This run uses the IHP SG13G2 PDK with a modified .lib file. The gates' delay, capacitance and power values were changed, so the results differ from those of the original IHP SG13G2. The other PDK files (.lef, .gds, wire RC) are unchanged.

### src/rtl/mul_trunc_pipe.sv
// Pipelined unsigned multiplier with optional column truncation of the partial-product array.
// Define MUL_TRUNC_COMP_EN to add a saturating 2^(CUT-1) bias to truncated results.
module mul_trunc_pipe #(
    parameter int unsigned WIDTH  = 12,
    parameter int unsigned CUT    = 15,
    parameter int unsigned STAGES = 2
) (
    input  logic               clk,
    input  logic               rst_n,
    input  logic               clear,
    input  logic               in_valid,
    output logic               in_ready,
    input  logic [WIDTH-1:0]   a,
    input  logic [WIDTH-1:0]   b,
    input  logic               exact,
    output logic               out_valid,
    input  logic               out_ready,
    output logic [2*WIDTH-1:0] o
);

    localparam int unsigned OW = 2 * WIDTH;
`ifdef MUL_TRUNC_COMP_EN
    // One guard bit above the result so the final adder exposes overflow for saturation.
    localparam int unsigned PW = OW + 1;
    localparam logic [PW-1:0] COMP_ROW =
        (CUT == 0) ? '0 : (PW'(1) << ((CUT > 0) ? CUT - 1 : 0));
`else
    localparam int unsigned PW = OW;
`endif
    localparam int unsigned NREG = (STAGES > 1) ? STAGES - 1 : 1;
    localparam logic [PW-1:0] KEEP_MASK = ~((PW'(1) << CUT) - PW'(1));

    // 3:2 compressor across a whole row; returns {sum, carry}.
    function automatic logic [2*PW-1:0] csa(input logic [PW-1:0] s, input logic [PW-1:0] c,
                                            input logic [PW-1:0] r);
        logic [PW-1:0] maj;
        maj = (s & c) | (s & r) | (c & r);
        return {s ^ c ^ r, maj << 1};
    endfunction

    logic              en;
    logic [STAGES-1:0] vld_q, vld_d;
    logic [PW-1:0]     front_sum, front_car, row, mask;
    logic [PW-1:0]     fin_sum, fin_car, fin_add;
    logic [OW-1:0]     o_d, o_q;
    logic [PW-1:0]     sum_q [NREG];
    logic [PW-1:0]     car_q [NREG];

    assign en        = !vld_q[STAGES-1] | out_ready;
    assign in_ready  = en;
    assign out_valid = vld_q[STAGES-1];
    assign o         = o_q;

    // Carry-save reduction only; the single carry-propagate add sits in the last stage.
    always_comb begin
        front_sum = '0;
        front_car = '0;
        row       = '0;
        mask      = exact ? '1 : KEEP_MASK;
        for (int unsigned i = 0; i < WIDTH; i++) begin
            row = a[i] ? ((PW'(b) << i) & mask) : '0;
            {front_sum, front_car} = csa(front_sum, front_car, row);
        end
`ifdef MUL_TRUNC_COMP_EN
        row = exact ? '0 : COMP_ROW;
        {front_sum, front_car} = csa(front_sum, front_car, row);
`endif
    end

    if (STAGES == 1) begin : g_direct
        assign fin_sum = front_sum;
        assign fin_car = front_car;
    end else begin : g_reg
        assign fin_sum = sum_q[NREG-1];
        assign fin_car = car_q[NREG-1];
    end

    always_comb begin
        fin_add = fin_sum + fin_car;
`ifdef MUL_TRUNC_COMP_EN
        o_d = fin_add[OW] ? '1 : fin_add[OW-1:0];
`else
        o_d = fin_add;
`endif
    end

    always_comb begin
        vld_d    = '0;
        vld_d[0] = in_valid;
        for (int unsigned k = 1; k < STAGES; k++) begin
            vld_d[k] = vld_q[k-1];
        end
    end

    always_ff @(posedge clk) begin
        if (en) begin
            sum_q[0] <= front_sum;
            car_q[0] <= front_car;
            for (int unsigned k = 1; k < NREG; k++) begin
                sum_q[k] <= sum_q[k-1];
                car_q[k] <= car_q[k-1];
            end
        end
    end

    always_ff @(posedge clk or negedge rst_n) begin
        if (!rst_n) begin
            vld_q <= '0;
            o_q   <= '0;
        end else begin
            if (clear) begin
                vld_q <= '0;
            end else if (en) begin
                vld_q <= vld_d;
            end
            if (en && vld_d[STAGES-1]) begin
                o_q <= o_d;
            end
        end
    end

endmodule

### config.mk
export PLATFORM = ihp-sg13g2
export DESIGN_NAME = mul_trunc_pipe
export DESIGN_NICKNAME = d
export VERILOG_FILES = /design/src/rtl/mul_trunc_pipe.sv
export SDC_FILE = /design/constraint.sdc
export NUM_CORES = 1
export LEC_CHECK = 0
export BUFFER_PORTS_ARGS = -buffer_cell sg13g2_buf_2
export CORE_MARGIN = 22
export CORE_UTILIZATION = 35
export DETAILED_ROUTE_END_ITERATION = 6
export GPL_ROUTABILITY_DRIVEN = 0
export GPL_TIMING_DRIVEN = 0
export LIB_FILES = /design/modified/sg13g2_stdcell_typ_1p20V_25C.lib
export PLACE_DENSITY = 0.47
export SLEW_MARGIN = 10
export SYNTH_ARGS = -nofsm -noshare
export SYNTH_HDL_FRONTEND = slang
export SYNTH_SLANG_ARGS = --single-unit
export TNS_END_PERCENT = 10
### constraint.sdc
create_clock -name clk -period 5.6 [get_ports clk]
set_input_delay 0.56 -clock clk [delete_from_list [all_inputs] [get_ports clk]]
set_output_delay 0.56 -clock clk [all_outputs]
set_load 0.005 [all_outputs]
### ihp-sg13g2_excerpts/config.mk
# From ihp-sg13g2/config.mk (excerpt)
# A value set with ?= is a default, which the design's own settings replace.
export DONT_USE_CELLS += \
sg13g2_lgcp_1 \
sg13g2_sighold \
sg13g2_slgcp_1 \
sg13g2_dfrbp_2
export IO_PLACER_V ?= Metal2
export IO_PLACER_H ?= Metal3
export CORE_MARGIN ?= 17.5
export PLACE_DENSITY ?= 0.65
export MIN_ROUTING_LAYER    ?= Metal2
export MAX_ROUTING_LAYER    ?= Metal5
### ihp-sg13g2_excerpts/tech.lef
# From ihp-sg13g2/lef/sg13g2_tech.lef (excerpt)
LAYER Metal2
  TYPE ROUTING ;
  DIRECTION VERTICAL ;
  PITCH 0.48 ;
  WIDTH 0.20 ;
END Metal2
LAYER Metal3
  TYPE ROUTING ;
  DIRECTION HORIZONTAL ;
  PITCH 0.42 ;
  WIDTH 0.20 ;
END Metal3
LAYER Metal4
  TYPE ROUTING ;
  DIRECTION VERTICAL ;
  PITCH 0.48 ;
  WIDTH 0.20 ;
END Metal4
LAYER Metal5
  TYPE ROUTING ;
  DIRECTION HORIZONTAL ;
  PITCH 0.42 ;
  WIDTH 0.20 ;
END Metal5
# From ihp-sg13g2/lef/sg13g2_stdcell.lef (excerpt)
SITE CoreSite
  CLASS CORE ;
  SIZE 0.48 BY 3.78 ;
END CoreSite
### ihp-sg13g2_excerpts/setRC.tcl
# From ihp-sg13g2/setRC.tcl (excerpt)
# Resistance in kohm and capacitance in pF, per um of wire. Final timing uses extracted values instead.
set_layer_rc -layer Metal2 -resistance 2.53519E-03 -capacitance 1.69121E-04
set_layer_rc -layer Metal3 -resistance 1.54329E-03 -capacitance 1.82832E-04
set_layer_rc -layer Metal4 -resistance 6.31424E-04 -capacitance 1.66454E-04
set_layer_rc -layer Metal5 -resistance 6.84051E-04 -capacitance 8.57431E-05
set_wire_rc -signal -resistance 2.07259E-03 -capacitance 1.73072E-04
set_wire_rc -clock -resistance 2.48603E-03 -capacitance 1.44812E-04
### ihp-sg13g2_excerpts/modified/cells.lib
/* modified .lib (not the original values) */
/* An excerpt, not the whole library; the values are the modified ones that the flow read. Cells:
   for some kinds of gate, the type with the most instances after synthesis of the first run. It
   also covers part of the worst setup path after synthesis of the first run. Delay tables are given
   for some arcs of that path, cut to the rows and columns near its slews and loads. Where several
   tables fit an arc's edges, the slowest sets its delay; tables that set no delay on this path are
   left out. The other tables are samples, cut to their first index points. Everything else is left
   out. */
/* /design/modified/sg13g2_stdcell_typ_1p20V_25C.lib (modified) */
library (sg13g2_stdcell_typ_1p20V_25C) {
  delay_model : table_lookup;
  capacitive_load_unit (1,pf);
  leakage_power_unit : "1pW";
  time_unit : "1ns";
  voltage_unit : "1V";
  input_threshold_pct_fall : 50;
  input_threshold_pct_rise : 50;
  nom_voltage : 1.2;
  output_threshold_pct_fall : 50;
  output_threshold_pct_rise : 50;
  slew_lower_threshold_pct_fall : 20;
  slew_lower_threshold_pct_rise : 20;
  slew_upper_threshold_pct_fall : 80;
  slew_upper_threshold_pct_rise : 80;
  power_lut_template (POWER_7x7ds1) {
    variable_1 : input_transition_time;
    variable_2 : total_output_net_capacitance;
  }
  lu_table_template (TIMING_DELAY_7x7ds1) {
    variable_1 : input_net_transition;
    variable_2 : total_output_net_capacitance;
  }
  power_lut_template (passive_POWER_7x1ds1) {
    variable_1 : input_transition_time;
  }
  cell (sg13g2_a21oi_1) {
    area : 9.072;
    cell_leakage_power : 68.6862;
    pin (Y) {
      direction : "output";
      function : "!((A1*A2)+B1)";
      max_capacitance : 0.3;
    }
    pin (A1) {
      direction : "input";
      capacitance : 0.00304406;
    }
    pin (A2) {
      direction : "input";
      capacitance : 0.00307998;
    }
    pin (B1) {
      direction : "input";
      capacitance : 0.00290707;
    }
  }
  cell (sg13g2_a22oi_1) {
    area : 10.8486;
    pin (Y) {
      direction : "output";
      function : "!((A1*A2)+(B1*B2))";
      max_capacitance : 0.3;
      timing () {
        related_pin : "A2";
        timing_sense : negative_unate;
        timing_type : combinational;
        when : "(A1 * B1)";
        cell_fall (TIMING_DELAY_7x7ds1) {
          index_1 ("0.0966, 0.174");
          index_2 ("0.001, 0.0234");
          values ( \
            "0.0542141, 0.124672", \
            "0.0683853, 0.147207" \
          );
        }
      }
    }
    pin (A1) {
      direction : "input";
      capacitance : 0.00313465;
    }
    pin (A2) {
      direction : "input";
      capacitance : 0.00312665;
    }
    pin (B1) {
      direction : "input";
      capacitance : 0.00306825;
    }
    pin (B2) {
      direction : "input";
      capacitance : 0.00304554;
    }
  }
  cell (sg13g2_and2_1) {
    area : 9.072;
    cell_leakage_power : 133.482;
    pin (X) {
      direction : "output";
      function : "(A*B)";
      max_capacitance : 0.3;
    }
    pin (A) {
      direction : "input";
      capacitance : 0.00287309;
    }
    pin (B) {
      direction : "input";
      capacitance : 0.00286582;
    }
  }
  cell (sg13g2_and3_1) {
    area : 12.7008;
    pin (X) {
      direction : "output";
      function : "(A*B*C)";
      max_capacitance : 0.3;
      timing () {
        related_pin : "A";
        timing_sense : positive_unate;
        timing_type : combinational;
        cell_rise (TIMING_DELAY_7x7ds1) {
          index_1 ("0.0186, 0.0966");
          index_2 ("0.001, 0.0234, 0.039");
          values ( \
            "0.0854054, 0.157233, 0.198997", \
            "0.115615, 0.187927, 0.229966" \
          );
        }
      }
    }
    pin (A) {
      direction : "input";
      capacitance : 0.00286536;
    }
    pin (B) {
      direction : "input";
      capacitance : 0.00284128;
    }
    pin (C) {
      direction : "input";
      capacitance : 0.0028504;
    }
  }
  cell (sg13g2_buf_1) {
    area : 7.2576;
    cell_leakage_power : 58.468;
    pin (X) {
      direction : "output";
      function : "A";
      max_capacitance : 0.3;
    }
    pin (A) {
      direction : "input";
      capacitance : 0.00255763;
    }
  }
  cell (sg13g2_buf_4) {
    area : 14.5152;
    pin (X) {
      direction : "output";
      function : "A";
      max_capacitance : 1.2;
      timing () {
        related_pin : "A";
        timing_sense : positive_unate;
        timing_type : combinational;
        cell_rise (TIMING_DELAY_7x7ds1) {
          index_1 ("0.0186, 0.0966, 0.174");
          index_2 ("0.001, 0.0936");
          values ( \
            "0.0715713, 0.147937", \
            "0.113688, 0.191248", \
            "0.14349, 0.223547" \
          );
        }
      }
    }
    pin (A) {
      direction : "input";
      capacitance : 0.00418343;
    }
  }
  cell (sg13g2_dfrbpq_1) {
    area : 48.9888;
    cell_leakage_power : 398.202;
    pin (Q) {
      direction : "output";
      function : "IQ";
      max_capacitance : 0.3;
      timing () {
        related_pin : "CLK";
        timing_sense : non_unate;
        timing_type : rising_edge;
        cell_rise (TIMING_DELAY_7x7ds1) {
          index_1 ("0.0186, 0.0966, 0.174");
          index_2 ("0.001, 0.0234");
          values ( \
            "0.118797, 0.168383", \
            "0.147351, 0.197374", \
            "0.16686, 0.21679" \
          );
        }
      }
    }
    pin (CLK) {
      direction : "input";
      capacitance : 0.00337901;
      internal_power () {
        rise_power (passive_POWER_7x1ds1) {
          index_1 ("0.0186, 0.0966");
          values ( \
            "0.00740136, 0.00714254" \
          );
        }
      }
    }
    pin (D) {
      direction : "input";
      capacitance : 0.00173194;
    }
    pin (RESET_B) {
      direction : "input";
      capacitance : 0.00620573;
    }
    ff (IQ,IQN) {
      clear : "RESET_B'";
      clocked_on : "CLK";
      next_state : "D";
    }
  }
  cell (sg13g2_inv_1) {
    area : 5.4432;
    cell_leakage_power : 41.5821;
    pin (Y) {
      direction : "output";
      function : "!(A)";
      max_capacitance : 0.3;
      timing () {
        related_pin : "A";
        timing_sense : negative_unate;
        timing_type : combinational;
        cell_rise (TIMING_DELAY_7x7ds1) {
          index_1 ("0.0186, 0.0966, 0.174");
          index_2 ("0.001, 0.0234, 0.039");
          values ( \
            "0.0217986, 0.0899907, 0.135825", \
            "0.0422234, 0.135022, 0.182683", \
            "0.0524269, 0.170692, 0.223911" \
          );
        }
      }
    }
    pin (A) {
      direction : "input";
      capacitance : 0.00260938;
    }
  }
  cell (sg13g2_mux2_1) {
    area : 18.144;
    cell_leakage_power : 160.12;
    pin (X) {
      direction : "output";
      function : "(!S*A0)+(S*A1)";
      max_capacitance : 0.3;
    }
    pin (A0) {
      direction : "input";
      capacitance : 0.0035313;
    }
    pin (A1) {
      direction : "input";
      capacitance : 0.00366345;
    }
    pin (S) {
      direction : "input";
      capacitance : 0.00641389;
    }
  }
  cell (sg13g2_mux2_2) {
    area : 19.9584;
    pin (X) {
      direction : "output";
      function : "(!S*A0)+(S*A1)";
      max_capacitance : 0.6;
      timing () {
        related_pin : "S";
        timing_sense : negative_unate;
        timing_type : combinational;
        when : "(A0 * !A1)";
        cell_fall (TIMING_DELAY_7x7ds1) {
          index_1 ("0.0186, 0.0966, 0.174");
          index_2 ("0.001, 0.0468");
          values ( \
            "0.11997, 0.178916", \
            "0.144988, 0.204122", \
            "0.160968, 0.219957" \
          );
        }
      }
    }
    pin (A0) {
      direction : "input";
      capacitance : 0.00352054;
    }
    pin (A1) {
      direction : "input";
      capacitance : 0.00365159;
    }
    pin (S) {
      direction : "input";
      capacitance : 0.00640357;
    }
  }
  cell (sg13g2_nand2_1) {
    area : 7.2576;
    cell_leakage_power : 40.6228;
    pin (Y) {
      direction : "output";
      function : "!(A*B)";
      max_capacitance : 0.3;
      internal_power () {
        related_pin : "B";
        rise_power (POWER_7x7ds1) {
          index_1 ("0.0186, 0.0966, 0.174");
          index_2 ("0.001, 0.0234, 0.039");
          values ( \
            "0.00189897, 0.0020426, 0.00201857", \
            "0.00175046, 0.00191008, 0.00191514", \
            "0.00186371, 0.00185004, 0.00188617" \
          );
        }
      }
    }
    pin (A) {
      direction : "input";
      capacitance : 0.00245304;
    }
    pin (B) {
      direction : "input";
      capacitance : 0.0025314;
    }
  }
  cell (sg13g2_nand3_1) {
    area : 9.072;
    pin (Y) {
      direction : "output";
      function : "!(A*B*C)";
      max_capacitance : 0.3;
      timing () {
        related_pin : "B";
        timing_sense : negative_unate;
        timing_type : combinational;
        cell_fall (TIMING_DELAY_7x7ds1) {
          index_1 ("0.0186, 0.0966, 0.174");
          index_2 ("0.001, 0.0234");
          values ( \
            "0.0373204, 0.13205", \
            "0.0555106, 0.156145", \
            "0.0675058, 0.178228" \
          );
        }
      }
    }
    pin (A) {
      direction : "input";
      capacitance : 0.0024478;
    }
    pin (B) {
      direction : "input";
      capacitance : 0.00255807;
    }
    pin (C) {
      direction : "input";
      capacitance : 0.00253229;
    }
  }
  cell (sg13g2_nor2_1) {
    area : 7.2576;
    cell_leakage_power : 54.7295;
    pin (Y) {
      direction : "output";
      function : "!(A+B)";
      max_capacitance : 0.3;
    }
    pin (A) {
      direction : "input";
      capacitance : 0.00367922;
    }
    pin (B) {
      direction : "input";
      capacitance : 0.00353206;
    }
  }
  cell (sg13g2_nor4_1) {
    area : 10.8864;
    pin (Y) {
      direction : "output";
      function : "!(A+B+C+D)";
      max_capacitance : 0.3;
      timing () {
        related_pin : "B";
        timing_sense : negative_unate;
        timing_type : combinational;
        cell_rise (TIMING_DELAY_7x7ds1) {
          index_1 ("0.0186, 0.0966, 0.174");
          index_2 ("0.001, 0.0234");
          values ( \
            "0.0721325, 0.24558", \
            "0.0884227, 0.26267", \
            "0.0993167, 0.276322" \
          );
        }
      }
    }
    pin (A) {
      direction : "input";
      capacitance : 0.00361397;
    }
    pin (B) {
      direction : "input";
      capacitance : 0.00363363;
    }
    pin (C) {
      direction : "input";
      capacitance : 0.00359652;
    }
    pin (D) {
      direction : "input";
      capacitance : 0.00342743;
    }
  }
  cell (sg13g2_o21ai_1) {
    area : 9.072;
    cell_leakage_power : 112.71;
    pin (Y) {
      direction : "output";
      function : "!((A1+A2)*B1)";
      max_capacitance : 0.3;
      timing () {
        related_pin : "A1";
        timing_sense : negative_unate;
        timing_type : combinational;
        cell_fall (TIMING_DELAY_7x7ds1) {
          index_1 ("0.174, 0.3294, 0.6408");
          index_2 ("0.001, 0.0234, 0.039");
          values ( \
            "0.0997735, 0.228991, 0.304199", \
            "0.123732, 0.282549, 0.366246", \
            "0.152727, 0.364588, 0.466055" \
          );
        }
      }
    }
    pin (A1) {
      direction : "input";
      capacitance : 0.00380985;
    }
    pin (A2) {
      direction : "input";
      capacitance : 0.00377488;
    }
    pin (B1) {
      direction : "input";
      capacitance : 0.00362688;
    }
  }
  cell (sg13g2_or2_1) {
    area : 9.072;
    cell_leakage_power : 103.406;
    pin (X) {
      direction : "output";
      function : "(A+B)";
      max_capacitance : 0.3;
      timing () {
        related_pin : "A";
        timing_sense : positive_unate;
        timing_type : combinational;
        cell_rise (TIMING_DELAY_7x7ds1) {
          index_1 ("0.0186, 0.0966");
          index_2 ("0.001, 0.0234");
          values ( \
            "0.0467844, 0.101543", \
            "0.0776302, 0.132823" \
          );
        }
      }
    }
    pin (A) {
      direction : "input";
      capacitance : 0.00232062;
    }
    pin (B) {
      direction : "input";
      capacitance : 0.00215929;
    }
  }
  cell (sg13g2_tiehi) {
    area : 7.2576;
    cell_leakage_power : 55.1628;
    pin (L_HI) {
      direction : "output";
      function : "1";
    }
  }
  cell (sg13g2_xnor2_1) {
    area : 14.5152;
    cell_leakage_power : 138.285;
    pin (Y) {
      direction : "output";
      function : "!(A^B)";
      max_capacitance : 0.3;
      internal_power () {
        related_pin : "B";
        rise_power (POWER_7x7ds1) {
          index_1 ("0.0186, 0.0966, 0.174");
          index_2 ("0.001, 0.0234");
          values ( \
            "0.00803421, 0.00800082", \
            "0.00769364, 0.00785287", \
            "0.00769928, 0.00786695" \
          );
        }
      }
    }
    pin (A) {
      direction : "input";
      capacitance : 0.00618397;
    }
    pin (B) {
      direction : "input";
      capacitance : 0.00559714;
    }
  }
  cell (sg13g2_xor2_1) {
    area : 14.5152;
    pin (X) {
      direction : "output";
      function : "(A^B)";
      max_capacitance : 0.3;
      timing () {
        related_pin : "A";
        timing_sense : positive_unate;
        timing_type : combinational;
        when : "!B";
        cell_fall (TIMING_DELAY_7x7ds1) {
          index_1 ("0.0186, 0.0966");
          index_2 ("0.001, 0.0234, 0.039");
          values ( \
            "0.0701255, 0.119352, 0.147683", \
            "0.0932656, 0.143303, 0.171775" \
          );
        }
      }
    }
    pin (A) {
      direction : "input";
      capacitance : 0.0063198;
    }
    pin (B) {
      direction : "input";
      capacitance : 0.00564917;
    }
  }
}
(results with the modified .lib)
# == Word level (Yosys, flattened, before mapping) ==
# Memory sizes are Yosys's and may differ from the RTL's.
# Cells that the tools add are included.
# op_classes
mux,17
n_addsub,1
bitwise_logic,85
n_reduce_logical,3
# ops
op,count
AND 23 bit,31
bitwise XOR 24 bit,21
bitwise OR 23 bit,20
two-way mux 24 bit,12
adder 24 bit,1
AND 12 x 24 -> 24 bit,1
AND 13 x 24 -> 24 bit,1
AND 14 x 24 -> 24 bit,1
AND 15 x 24 -> 24 bit,1
AND 16 x 24 -> 24 bit,1
AND 17 x 24 -> 24 bit,1
AND 18 x 24 -> 24 bit,1
AND 19 x 24 -> 24 bit,1
AND 20 x 24 -> 24 bit,1
AND 21 x 24 -> 24 bit,1
AND 22 x 24 -> 24 bit,1
AND 23 x 24 -> 24 bit,1
two-way mux 15 bit,1
two-way mux 2 bit,2
two-way mux 1 bit,2
nonzero test 2 bit,1
logical AND 1 bit,1
logical NOT 1 bit,1
bitwise OR 1 bit,1
# word_totals
out_inout_bits,26
mem_bits_rw,47
in_bits,30
regBits,26
memories,2
# mem_list
memory,depth,word_bits,read_ports,rd_clocked_by_memory_dff,wr,line,rtl
sum_q,1,24,1,0,1,46,logic [PW-1:0] sum_q [NREG];
car_q,1,23,1,0,1,47,logic [PW-1:0] car_q [NREG];

# == Logic depth before layout (Yosys ltp) ==
# Gate-level depths: netlist of the first run.
# logic_depth
depth_word,34
depth_mapped,29

# == Worst setup path after synthesis of the first run ==
# No wires, ideal clock.
# synth_path
kind,input -> register
startpoint,input a[0]
endpoint,memory car_q[0][15] (netlist bit)
path_stages,25
arrival_ps,3183
path_slack_ps,2329
n_path_buf,6
path_cell_list,buf_16 > buf_16 > and3_1 > buf_4 > mux2_2 > xor2_1 > o21ai_1 > buf_4 > xor2_1 > xnor2_1 > mux2_1 > a22oi_1 > buf_4 > nand3_1 > a21o_1 > buf_1 > and4_1 > nor4_1 > xor2_1 > xor2_1 > xnor2_1 > a22oi_1 > o21ai_1 > o21ai_1 > a21o_1
# synth_via
elab_chain_len,32
elab_cells_between_ends,71
cone_classes,mux (1); bitwise (70)
# synth_lines
element,line,rtl
from (decl),13,"input logic [WIDTH-1:0] a,"
two-way mux 24 bit (*),61,row = a[i] ? ((PW'(b) << i) & mask) : '0;
bitwise XOR 24 bit / AND 23 bit (equally long branches),"38, 37",
AND 23 bit,37,maj = (s & c) | (s & r) | (c & r);
bitwise OR 23 bit (2 in a row),37,
AND 23 bit,37,
bitwise OR 23 bit (2 in a row),37,
AND 23 bit,37,
bitwise OR 23 bit (2 in a row),37,
(+10 left out),--,
bitwise OR 23 bit (2 in a row),37,
AND 23 bit,37,
bitwise OR 23 bit (2 in a row),37,
AND 23 bit,37,
bitwise OR 23 bit (2 in a row),37,
AND 23 bit,37,
bitwise OR 23 bit,37,
bitwise OR 23 bit (*),37,
to (decl),47,
# Mark *: on every way between the ends. The rest lies on a longest branch, timed or not.

# == Worst setup path after layout of the first run ==
# layout_path
startpoint,input a[1]
endpoint,memory car_q[0][15] (netlist bit)
# Same word-level chain as after synthesis.

# == Use of the excerpt's cells after synthesis of the first run ==
# synth_cell_usage
cell,count,total_area_um2
nand2_1,232,1683.8
o21ai_1,156,1415.2
nor2_1,152,1103.2
buf_1,130,943.5
xnor2_1,119,1727.3
a21oi_1,101,916.3
nand3_1,93,843.7
mux2_1,66,1197.5
dfrbpq_1,60,2939.3
xor2_1,46,667.7
a22oi_1,44,477.3
and2_1,40,362.9
inv_1,39,212.3
nor4_1,31,337.5
and3_1,20,254.0
or2_1,20,181.4
buf_4,18,261.3
mux2_2,1,20.0
tiehi,1,7.3
other types (18),388,4704.7
total,1757,20256.1

# == Worst setup path after synthesis of the first run, arc by arc ==
# No wires, ideal clock.
# synth_launch
kind,input -> register
port_arrival_ns,0.5600
# synth_path_arcs
cell,pins,edge_in_out,in_slew_ns,output_load_pF,cell_delay_ns,out_arrival_ns
buf_16,A->X,rise->rise,0.0000,0.0352,0.0543,0.6143
buf_16,A->X,rise->rise,0.0221,0.0475,0.0676,0.6818
and3_1,A->X,rise->rise,0.0261,0.0044,0.0991,0.7810
buf_4,A->X,rise->rise,0.0356,0.0130,0.0907,0.8717
mux2_2,S->X,rise->fall,0.0316,0.0115,0.1376,1.0093
xor2_1,A->X,fall->fall,0.0372,0.0036,0.0813,1.0906
o21ai_1,A2->Y,fall->rise,0.0467,0.0044,0.1033,1.1940
buf_4,A->X,rise->rise,0.0924,0.0213,0.1284,1.3224
xor2_1,B->X,rise->rise,0.0415,0.0178,0.1449,1.4672
xnor2_1,B->Y,rise->rise,0.1402,0.0214,0.1775,1.6447
mux2_1,S->X,rise->fall,0.1695,0.0031,0.1486,1.7933
a22oi_1,A2->Y,fall->rise,0.0282,0.0044,0.0585,1.8518
buf_4,A->X,rise->rise,0.0542,0.0175,0.1045,1.9563
nand3_1,B->Y,rise->fall,0.0365,0.0028,0.0492,2.0055
a21o_1,A2->X,fall->fall,0.0359,0.0025,0.0772,2.0827
buf_1,A->X,fall->fall,0.0182,0.0193,0.0985,2.1812
and4_1,D->X,fall->fall,0.0684,0.0036,0.1027,2.2838
nor4_1,B->Y,fall->rise,0.0256,0.0057,0.1103,2.3941
xor2_1,B->X,rise->rise,0.1027,0.0131,0.1426,2.5367
xor2_1,B->X,rise->rise,0.1109,0.0056,0.1097,2.6464
xnor2_1,B->Y,rise->rise,0.0614,0.0132,0.1099,2.7563
a22oi_1,A2->Y,rise->fall,0.1130,0.0036,0.0655,2.8218
o21ai_1,A2->Y,fall->rise,0.0463,0.0132,0.1729,2.9947
o21ai_1,A1->Y,rise->fall,0.1839,0.0028,0.1116,3.1062
a21o_1,A1->X,fall->fall,0.0617,0.0017,0.0764,3.1826
# synth_path_end
arrival_ns,3.1826
required_ns,5.5114
path_slack_ns,2.3288

(results with the modified .lib)
==> impl_metrics.py, run 1 <==
metrics = {
    "timing": {
        "setup_slack_ns": 0.930,
        "finalCriticalPeriod_ns": 4.67,
        "setup-violations-final": 0,
        "tns_ns": 0,
        "max_freq_ghz": 0.214,
        "fin_crit_sh": 0.834,
        "drv_fanout": 1,
        "finalHoldViolCount": 0,
        "skew_ns": 0.0116,
        "hold_slack_ns": 0.220,
        "rsz0062_at_grt": "no",
        "drv_slew": 0,
        "worst_pin_slew_ns": 0.412,
        "slew_headroom": 0.836,
    },
    "critical_path": {
        "critical_path_required_ns": 5.82,
        "critPathArrivalTime_ns": 4.89,
        "crit_start": "a[1]",
        "timing.critical_path.mode_cell": "buf_1",
        "startpoint_type": "input pin",
        "cpPeakStageDelay_ns": 0.32,
        "reg2reg_depth": 21,
        "worstPathMaxFanout": 8,
        "worst_setup_path_end_kind": "register",
        "r2r-start": "sum_q[0][12]$_DFFE_PP_",
        "worstSetupPathType": "input pin to register",
        "crit_path_top_delay_cell": "o21ai_1",
    },
    "global_route": {
        "grt_pass1_vias": 12800,
        "grt_pass1_wl_mm": 92.1,
        "grt_max_degree": 17,
        "grt_overflow": 0,
        "grt_util_all_layers": 0.0998,
        "antenna_found_initial": 0,
    },
    "finish": {
        "antenna_cells": 0,
        "stdcell_count": 1955,
        "syn_to_final_growth_pct": 10.5,
        "final_util": 0.391,
        "fillers": 3868,
        "fin_nets": 1983,
        "drive_above_1_share": 0.0854,
        "fin_area_um2": 22400,
    },
    "floorplanning": {
        "core_area_um2": 57300,
        "die_h_um": 285,
        "die_w_um": 285,
        "rows": 63,
        "taps": 0,
        "start_util": 0.354,
        "dieArea_um2": 81000,
        "pin_count": 56,
    },
    "cts": {
        "cts_setup_buffers": 0,
        "cts-buffers-inserted": 17,
        "cts_buffer_depth": 2,
        "clock_latency_ns": 0.32,
        "postCtsHoldBufs": 0,
        "path_clk_slew_ns": 0.03,
        "cts_resized": 0,
        "cts_num_sinks": 60,
        "ctsHtreeMaxLevel": 4,
        "ctsRootBufferMaster": "buf_8",
        "cts_tree": "built",
    },
    "power": {
        "ir_drop_mv": 7.99,
        "clkPwrFrac": 0.209,
        "netSwitchingFraction": 0.432,
        "internal-power_mw": 1.27,
        "seqPwrFrac": 0.263,
        "comb_power_share": 0.528,
        "power_leakage_nw": 2050,
        "power_density_nw_per_um2": 100,
        "switchingPower_uw": 967,
        "total_power_mw": 2.24,
    },
    "logic_synthesis": {
        "synthTopCellsByCount": "nand2_1, o21ai_1, nor2_1, buf_1, xnor2_1",
        "yosysMostFrequentCell": "nand2_1",
        "ys_types": 37,
        "synth-seq-cells": 60,
        "ys.flop_type": "dfrbpq_1",
        "synth_top_cell_by_area": "dfrbpq_1",
        "netlist_top_cells_area": "dfrbpq_1, xnor2_1, nand2_1",
        "synth_warnings": 1,
        "synth_seq_area_share": 0.145,
        "synth_top_area_share": 0.145,
        "synth_area_um2": 20300,
        "postSynthAreaPerCell_um2": 11.5,
        "synthCells": 1757,
    },
    "placement": {
        "dp_cells": 1934,
        "dpl_cell_area_um2": 21600,
        "portBuffers": 34,
        "dp_hpwl_mm": 53.1,
        "dp_worst_setup_slack_ns": 0.646,
    },
    "routing": {
        "drc": 0,
        "first_pass_iters": 4,
        "num_vias": 13200,
        "drt-total-wl_mm": 62.1,
        "routed_via_density": 6.73,
        "drt_iter0_drc": 837,
        "ant_nets": 0,
        "wl_per_cell_um": 31.8,
    },
    "run_status": {
        "status": "finished, violations left",
        "violations": "max-fanout violations",
    },
    "hold_path": {
        "min_delay_path_depth": 2,
        "hold_class": "register to register",
        "hp-start": "sum_q[0][5]$_DFFE_PP_",
    },
    "run": {
        "cap_violations": 0,
    },
}
-- worst max-delay path: cells and delay by family --
kind                      cells  cell delay [ns]
and+or+nand+nor               5             0.45
xor gates and xnor gates      3             0.40
AOI/OAI and AO/OA             8             1.09
muxes                         1             0.16
buffers and inverters        15             2.25
-- path summary, 6_finish.rpt --
check | end | slack [ns]
hold reg to reg | sum_q[0][5]$_DFFE_PP_ | 0.22
min in group asynchronous | o[8]$_DFFE_PN0P_ | 0.61
max in group asynchronous | o[19]$_DFFE_PN0P_ | 4.33
setup / recovery | car_q[0][15]$_DFFE_PP_ | 0.93
hold / removal | sum_q[0][5]$_DFFE_PP_ | 0.22
setup reg to reg | o[23]$_DFFE_PN0P_ | 3.22
-- placed cells by master, fill, tap and decap left out, types with 34 or more instances in the layout --
cell type and instances:
xnor2_1 119, mux2_1 66, nor3_1 54, a21o_1 57
buf_2 102, a21oi_1 101, nand3_1 93, a22oi_1 44
xor2_1 46, dfrbpq_1 60, nand4_1 43, nand2_1 232
and2_1 40, o21ai_1 156, nor2_1 152, tiehi 34
buf_1 240, inv_1 39
-- layout make-up --
cell class / count / area, um2 / area share
plain buffers: 229 / 2250 / 0.101
clock buffers: 21 / 786 / 0.0351
inverters: 41 / 227 / 0.0101
multi-input cells: 1426 / 14800 / 0.662
flip-flops and latches: 60 / 2940 / 0.131
tie cells: 34 / 247 / 0.0110
repair buffers: 144 / 1110 / 0.0494
-- registers in the layout, summed over array words and instances, names as in the netlist --
register and flops:
o 24, vld_q 2, car_q 11, sum_q 23
-- power by group through the flow --
stage	sequential (mW)	clock (mW)	combinational, mW
finish	0.589	0.467	1.18
global route	0.603	0.494	1.31
CTS	0.592	0.474	1.18
detailed placement	0.595	0	1.18
global placement	0.591	0	1.14
floorplan	0.582	0	0.875
-- cell families (layout without fill, tap and decap cells) --
family	after synthesis	in the layout	share of synthesized area
flip-flops	60	60	0.145
AO/OA/AOI/OAI	389	389	0.197
XOR/XNOR	165	165	0.118
multiplexers	67	67	0.0601
other	1	34	0.000358
buffers and inverters	270	435	0.122
AND/OR/NAND/NOR	805	805	0.357
-- metal layers --
metal / share of wire / GRT usage / wire length [um] / vias to the layer above
Metal2: 0.52 / 0.257 / 32100 / 6288
Metal3: 0.43 / 0.151 / 26600 / 379
Metal1: - / - / - / 6493
Metal5: 0.000032 / 0 / 2 / -
Metal4: 0.054 / 0.00257 / 3360 / 2
Note: power is estimated with default switching activity, not from simulation.
==> run 2, diff against run 1 <==
PLACE_DENSITY = 0.49   (was 0.47)
clock period = 4 ns   (was 5.6 ns; I/O delays follow)
(results with the modified .lib)
==> run 2 against run 1 <==
  * Critical path depth is the same
  * The run still ends with max-fanout violations unresolved
  * Cell area up 0.57%
  * Worst setup slack lost 0.67 ns
  * Critical endpoint is now sum_q[0][14]$_DFFE_PP_
  * Highest routed layer is now Metal4
  * Clock skew is 0.013 ns higher
  * First-iteration DRC count increased by 8.5%
  * Sequential power rose by 40%
==> impl_metrics.py, run 2 (synthesis gave the netlist of run 1 again) <==
metrics = {
    "timing": {
        "setup_slack_ns": 0.256,
        "worst_pin_slew_ns": 0.396,
        "setup-violations-final": 0,
        "max_freq_ghz": 0.267,
        "tns_ns": 0,
        "drv_slew": 0,
        "finalHoldViolCount": 0,
        "skew_ns": 0.0243,
        "drv_fanout": 1,
        "finalCriticalPeriod_ns": 3.74,
        "slew_headroom": 0.842,
        "fin_crit_sh": 0.936,
    },
    "global_route": {
        "grt_pass1_vias": 12700,
        "grt_util_all_layers": 0.0977,
        "grt_overflow": 0,
        "antenna_found_initial": 0,
        "grt_pass1_wl_mm": 90.3,
        "grt_max_degree": 17,
    },
    "critical_path": {
        "rrSetupSlack_ns": 1.61,
        "worstPathMaxFanout": 8,
        "path_delay_family": "buffers and inverters",
        "worstSetupPathType": "input pin to register",
        "timing.critical_path.mode_cell": "buf_4",
        "critical_path_required_ns": 4.21,
        "reg2reg_to": "o[22]$_DFFE_PN0P_",
        "critPathArrivalTime_ns": 3.96,
        "cp_num_buf_inv": 15,
        "reg2reg_depth": 20,
        "crit_path_top_delay_cell": "a221oi_1",
        "worst_setup_path_end_kind": "register",
        "startpoint_type": "input pin",
        "cpPeakStageDelay_ns": 0.21,
        "r2r-start": "sum_q[0][12]$_DFFE_PP_",
    },
    "power": {
        "netSwitchingFraction": 0.428,
        "seqPwrFrac": 0.263,
        "power_density_nw_per_um2": 139,
        "comb_power_share": 0.531,
        "ir_drop_mv": 4.84,
        "clkPwrFrac": 0.206,
        "switchingPower_mw": 1.34,
        "internal-power_mw": 1.79,
        "power_leakage_nw": 2040,
    },
    "floorplanning": {
        "taps": 0,
        "start_util": 0.354,
        "pin_count": 56,
        "die_h_um": 285,
        "die_w_um": 285,
        "dieArea_um2": 81000,
        "core_area_um2": 57300,
        "rows": 63,
    },
    "routing": {
        "drt-total-wl_mm": 61.1,
        "ant_nets": 0,
        "wl_metal2_mm": 31.0,
        "drt_iter0_drc": 908,
        "routed_via_density": 6.69,
        "num_vias": 13100,
        "first_pass_iters": 4,
        "dr_wl_metal4_mm": 3.92,
        "wl_metal3_mm": 26.1,
        "wl_per_cell_um": 31.2,
        "drc": 0,
    },
    "finish": {
        "multiInputGateArea_um2": 14800,
        "mostFrequentLayoutCells": "nand2_1, buf_1, o21ai_1",
        "fin_area_um2": 22500,
        "final_common_cell": "nand2_1",
        "drive_above_1_share": 0.0959,
        "syn_to_final_growth_pct": 11.2,
        "antenna_cells": 0,
        "largest_reg_flops": 24,
        "fin_nets": 1988,
        "fillers": 3895,
        "ff_latch_area_um2": 2940,
    },
    "cts": {
        "clock_latency_ns": 0.32,
        "postCtsHoldBufs": 0,
        "cts_tree": "built",
        "cts_buffer_depth": 2,
        "ctsRootBufferMaster": "buf_8",
        "cts_num_sinks": 60,
        "path_clk_slew_ns": 0.03,
        "cts-buffers-inserted": 17,
        "ctsHtreeMaxLevel": 4,
    },
    "placement": {
        "portBuffers": 34,
        "dp_worst_setup_slack_ns": -0.799,
        "dpl_cell_area_um2": 21600,
        "dp_hpwl_mm": 52.1,
    },
    "run": {
        "cap_violations": 0,
    },
    "run_status": {
        "status": "finished, violations left",
        "violations": "max-fanout violations",
    },
    "hold_path": {
        "min_delay_path_depth": 2,
        "hp-start": "clear",
        "whs_endpoint": "vld_q[0]$_DFFE_PN0P_",
        "hold_class": "input pin to register",
    },
}
run 2: changes by cell type in the layout (fill, tap and decap cells not counted), sizes merged:
cell	delta
buf	+5
run 2: power by group through the flow:
| stage | sequential [mW] | clock [mW] | combinational (mW) |
|---|---|---|---|
| finish | 0.824 | 0.646 | 1.66 |
| global route | 0.842 | 0.688 | 1.85 |
| CTS | 0.827 | 0.657 | 1.66 |
| detailed placement | 0.831 | 0 | 1.65 |
| global placement | 0.827 | 0 | 1.59 |
| floorplan | 0.815 | 0 | 1.23 |
run 2: how the worst max path moves through the flow:
| stage | startpoint | endpoint | slack, ns | depth (start not counted) |
|---|---|---|---|---|
| after floorplan | a[0] | car_q[0][15]$_DFFE_PP_ | 0.89 | 25 |
| after global placement | a[0] | car_q[0][15]$_DFFE_PP_ | 0.30 | 24 |
| after CTS | exact | sum_q[0][14]$_DFFE_PP_ | 0.04 | 29 |
| after detailed placement | a[1] | car_q[0][15]$_DFFE_PP_ | -0.80 | 32 |
| final | a[1] | sum_q[0][14]$_DFFE_PP_ | 0.26 | 32 |
| after global routing | a[1] | sum_q[0][14]$_DFFE_PP_ | -0.002 | 32 |
run 2: final cells by class:
type | count | share of cell area
buffer | 229 | 0.100
clock buffer | 21 | 0.0349
inverter | 41 | 0.0104
multi-input combinational | 1426 | 0.659
sequential | 60 | 0.131
tie | 34 | 0.0110
timing repair buffer | 149 | 0.0533
run 2: worst reg2reg max path: stages (launching register included):
cell and delay (ns):
dfrbpq_1 0.12, buf_1 0.11, a21oi_1 0.07, o21ai_1 0.12, o21ai_1 0.20, nand3_1 0.09, a21o_1 0.08, buf_1 0.09
o21ai_1 0.17, nand3_1 0.08, a21oi_1 0.11, nand2_1 0.06, a21o_1 0.09, buf_1 0.10, o21ai_1 0.19, nand2_1 0.06
a21o_1 0.08, buf_1 0.09, o21ai_1 0.21, xnor2_1 0.10, o21ai_1 0.10
run 2: per-stage QoR:
stage               power [mW]   util  hold slack (ns)  cells
finish                    3.13  0.393            0.188   1960
global route              3.38  0.393            0.123   1960
CTS                       3.14  0.392            0.177   1958
detailed placement        2.48  0.377            0.214   1934
global placement          2.42  0.363            0.209   1824
floorplan                 2.04      -            0.199   1790
run 2: repair_timing:
item | in CTS | in global routing
setup buffers | 3 | 2
endpoints found under the setup margin | 12 | 12
pin swaps | 3 | 7
cloned | 0 | 0
gates resized for setup | 7 | 19
run 2: layer usage:
metal,global-route usage,vias to the layer above,share of wire
Metal5,0,-,0
Metal4,0.00556,0,0.064
Metal3,0.149,432,0.43
Metal2,0.247,6187,0.51
Metal1,-,6498,-
==> run 3, diff against run 2 <==
PLACE_DENSITY = unset   (was 0.49)
(results with the modified .lib)
==> run 3 against run 2 <==
  * The run still ends with max-fanout violations unresolved
  * Die area unchanged
  * Combinational power about the same
  * Non-clock buffer count up 3
  * Largest power group unchanged
==> impl_metrics.py, run 3 (synthesis gave the netlist of run 1 again) <==
metrics = {
    "run_status": {
        "violations": "max-fanout violations",
        "status": "finished, violations left",
    },
    "hold_path": {
        "min_delay_path_depth": 2,
        "whs_endpoint": "vld_q[1]$_DFFE_PN0P_",
        "hold_class": "input pin to register",
        "hp-start": "clear",
    },
    "critical_path": {
        "reg2reg_depth": 21,
        "worst_setup_path_end_kind": "register",
        "timing.critical_path.mode_cell": "buf_2",
        "startpoint_type": "input pin",
        "r2r-start": "car_q[0][11]$_DFFE_PP_",
        "cp_num_buf_inv": 14,
        "critical_path_required_ns": 4.21,
        "worstSetupPathType": "input pin to register",
        "path_delay_family": "buffers and inverters",
        "reg2reg_to": "o[23]$_DFFE_PN0P_",
        "crit_path_top_delay_cell": "buf_1",
        "rrSetupSlack_ns": 1.63,
        "critPathArrivalTime_ns": 3.96,
        "cpPeakStageDelay_ns": 0.24,
        "worstPathMaxFanout": 8,
    },
    "floorplanning": {
        "start_util": 0.354,
        "die_w_um": 285,
        "rows": 63,
        "dieArea_um2": 81000,
        "pin_count": 56,
        "die_h_um": 285,
        "core_area_um2": 57300,
        "taps": 0,
    },
    "timing": {
        "finalHoldViolCount": 0,
        "finalCriticalPeriod_ns": 3.75,
        "fin_crit_sh": 0.938,
        "setup-violations-final": 0,
        "setup_slack_ns": 0.249,
        "max_freq_ghz": 0.267,
        "skew_ns": 0.0102,
        "drv_slew": 0,
        "drv_fanout": 1,
        "worst_pin_slew_ns": 0.303,
        "rsz0062_at_grt": "no",
        "slew_headroom": 0.879,
        "hold_slack_ns": 0.188,
    },
    "global_route": {
        "antenna_found_initial": 0,
        "grt_max_degree": 17,
        "grt_overflow": 0,
        "grt_pass1_vias": 12400,
        "grt_util_all_layers": 0.0875,
        "grt_pass1_wl_mm": 83.2,
    },
    "placement": {
        "portBuffers": 34,
        "dp_worst_setup_slack_ns": -0.693,
        "dp_hpwl_mm": 47.0,
    },
    "finish": {
        "final_util": 0.393,
        "syn_to_final_growth_pct": 11.0,
        "drive_above_1_share": 0.0932,
        "fin_nets": 1991,
        "mostFrequentLayoutCells": "buf_1, nand2_1, o21ai_1",
        "largest_reg_flops": 24,
        "antenna_cells": 0,
        "final_common_cell": "buf_1",
    },
    "power": {
        "comb_power_share": 0.527,
        "clkPwrFrac": 0.207,
        "seqPwrFrac": 0.266,
        "ir_drop_mv": 2.86,
        "internal-power_mw": 1.78,
        "power_density_nw_per_um2": 138,
        "switchingPower_mw": 1.33,
        "netSwitchingFraction": 0.426,
        "power_leakage_nw": 2060,
    },
    "cts": {
        "ctsHtreeMaxLevel": 4,
        "ctsRootBufferMaster": "buf_8",
        "path_clk_slew_ns": 0.03,
        "clock_latency_ns": 0.32,
        "cts_buffer_depth": 2,
        "cts-buffers-inserted": 17,
        "cts_num_sinks": 60,
        "cts_tree": "built",
    },
    "routing": {
        "num_vias": 13200,
        "ant_nets": 0,
        "first_pass_iters": 5,
        "routed_via_density": 6.74,
        "wl_per_cell_um": 28.2,
        "drt-total-wl_mm": 55.3,
        "drt_iter0_drc": 983,
        "drc": 0,
    },
    "run": {
        "cap_violations": 0,
    },
}
## run 3: power groups by stage
stage	Clock [mW]	Combinational [mW]	Sequential, mW
floorplan	0	1.23	0.815
global placement	0	1.55	0.828
detailed placement	0	1.61	0.834
CTS	0.652	1.62	0.831
global route	0.677	1.81	0.846
finish	0.644	1.64	0.828
## run 3: layout make-up
cell class / count / area (um2)
Timing Repair Buffer: 152 / 1210
Fill cell: 3797 / 34800
Tie cell: 34 / 247
Clock buffer: 21 / 786
Multi-Input combinational cell: 1426 / 14800
Sequential cell: 60 / 2940
Inverter: 41 / 230
Buffer: 229 / 2250
## run 3: how the worst max path moves through the flow
| stage | depth (start not counted) | to | startpoint |
|---|---|---|---|
| 2_1_floorplan | 25 | car_q[0][15]$_DFFE_PP_ | a[0] |
| 3_3_place_gp | 24 | car_q[0][15]$_DFFE_PP_ | a[0] |
| 3_5_place_dp | 32 | car_q[0][15]$_DFFE_PP_ | a[1] |
| 4_1_cts | 34 | car_q[0][14]$_DFFE_PP_ | a[1] |
| 5_1_grt | 30 | car_q[0][12]$_DFFE_PP_ | exact |
| 6_report | 30 | car_q[0][12]$_DFFE_PP_ | exact |
## run 3: worst reg2reg max path: stages, from the launching register on
cell and delay (ns):
dfrbpq_1 0.12, buf_1 0.11, a21oi_1 0.07, o21ai_1 0.12
o21ai_1 0.18, nand3_1 0.09, a21o_1 0.08, buf_1 0.09
o21ai_1 0.17, nand3_1 0.08, a21oi_1 0.11, nand2_1 0.05
a21o_1 0.09, buf_1 0.09, o21ai_1 0.19, nand2_1 0.07
a21o_1 0.08, buf_1 0.09, o21ai_1 0.19, o21ai_1 0.10
nand2_1 0.04, o21ai_1 0.05
## run 3: metrics by stage
step / instance area (um2) / instances / setup TNS (ns) / power [mW]
2_1_floorplan: 20500 / 1790 / 0 / 2.04
4_1_cts: 22400 / 1960 / 0 / 3.11
3_3_place_gp: 20800 / 1824 / 0 / 2.37
6_report: 22500 / 1963 / 0 / 3.11
5_1_grt: 22500 / 1963 / 0 / 3.33
3_5_place_dp: 21600 / 1935 / -5.87 / 2.45
## run 3: metal layers
| metal | GRT usage | routed length [um] |
|---|---|---|
| Metal2 | 0.216 | 26700 |
| Metal4 | 0.00577 | 4260 |
| Metal3 | 0.137 | 24300 |
| Metal5 | 0.000509 | 22 |
## run 3: repair_timing
item | 4_1_cts | 5_1_grt
endpoints found under the setup margin | 8 | 14
gates resized for setup | 3 | 13
hold buffers | 0 | 0
pin swaps | 3 | 4
setup buffers | 4 | 3
gates cloned | 0 | 0
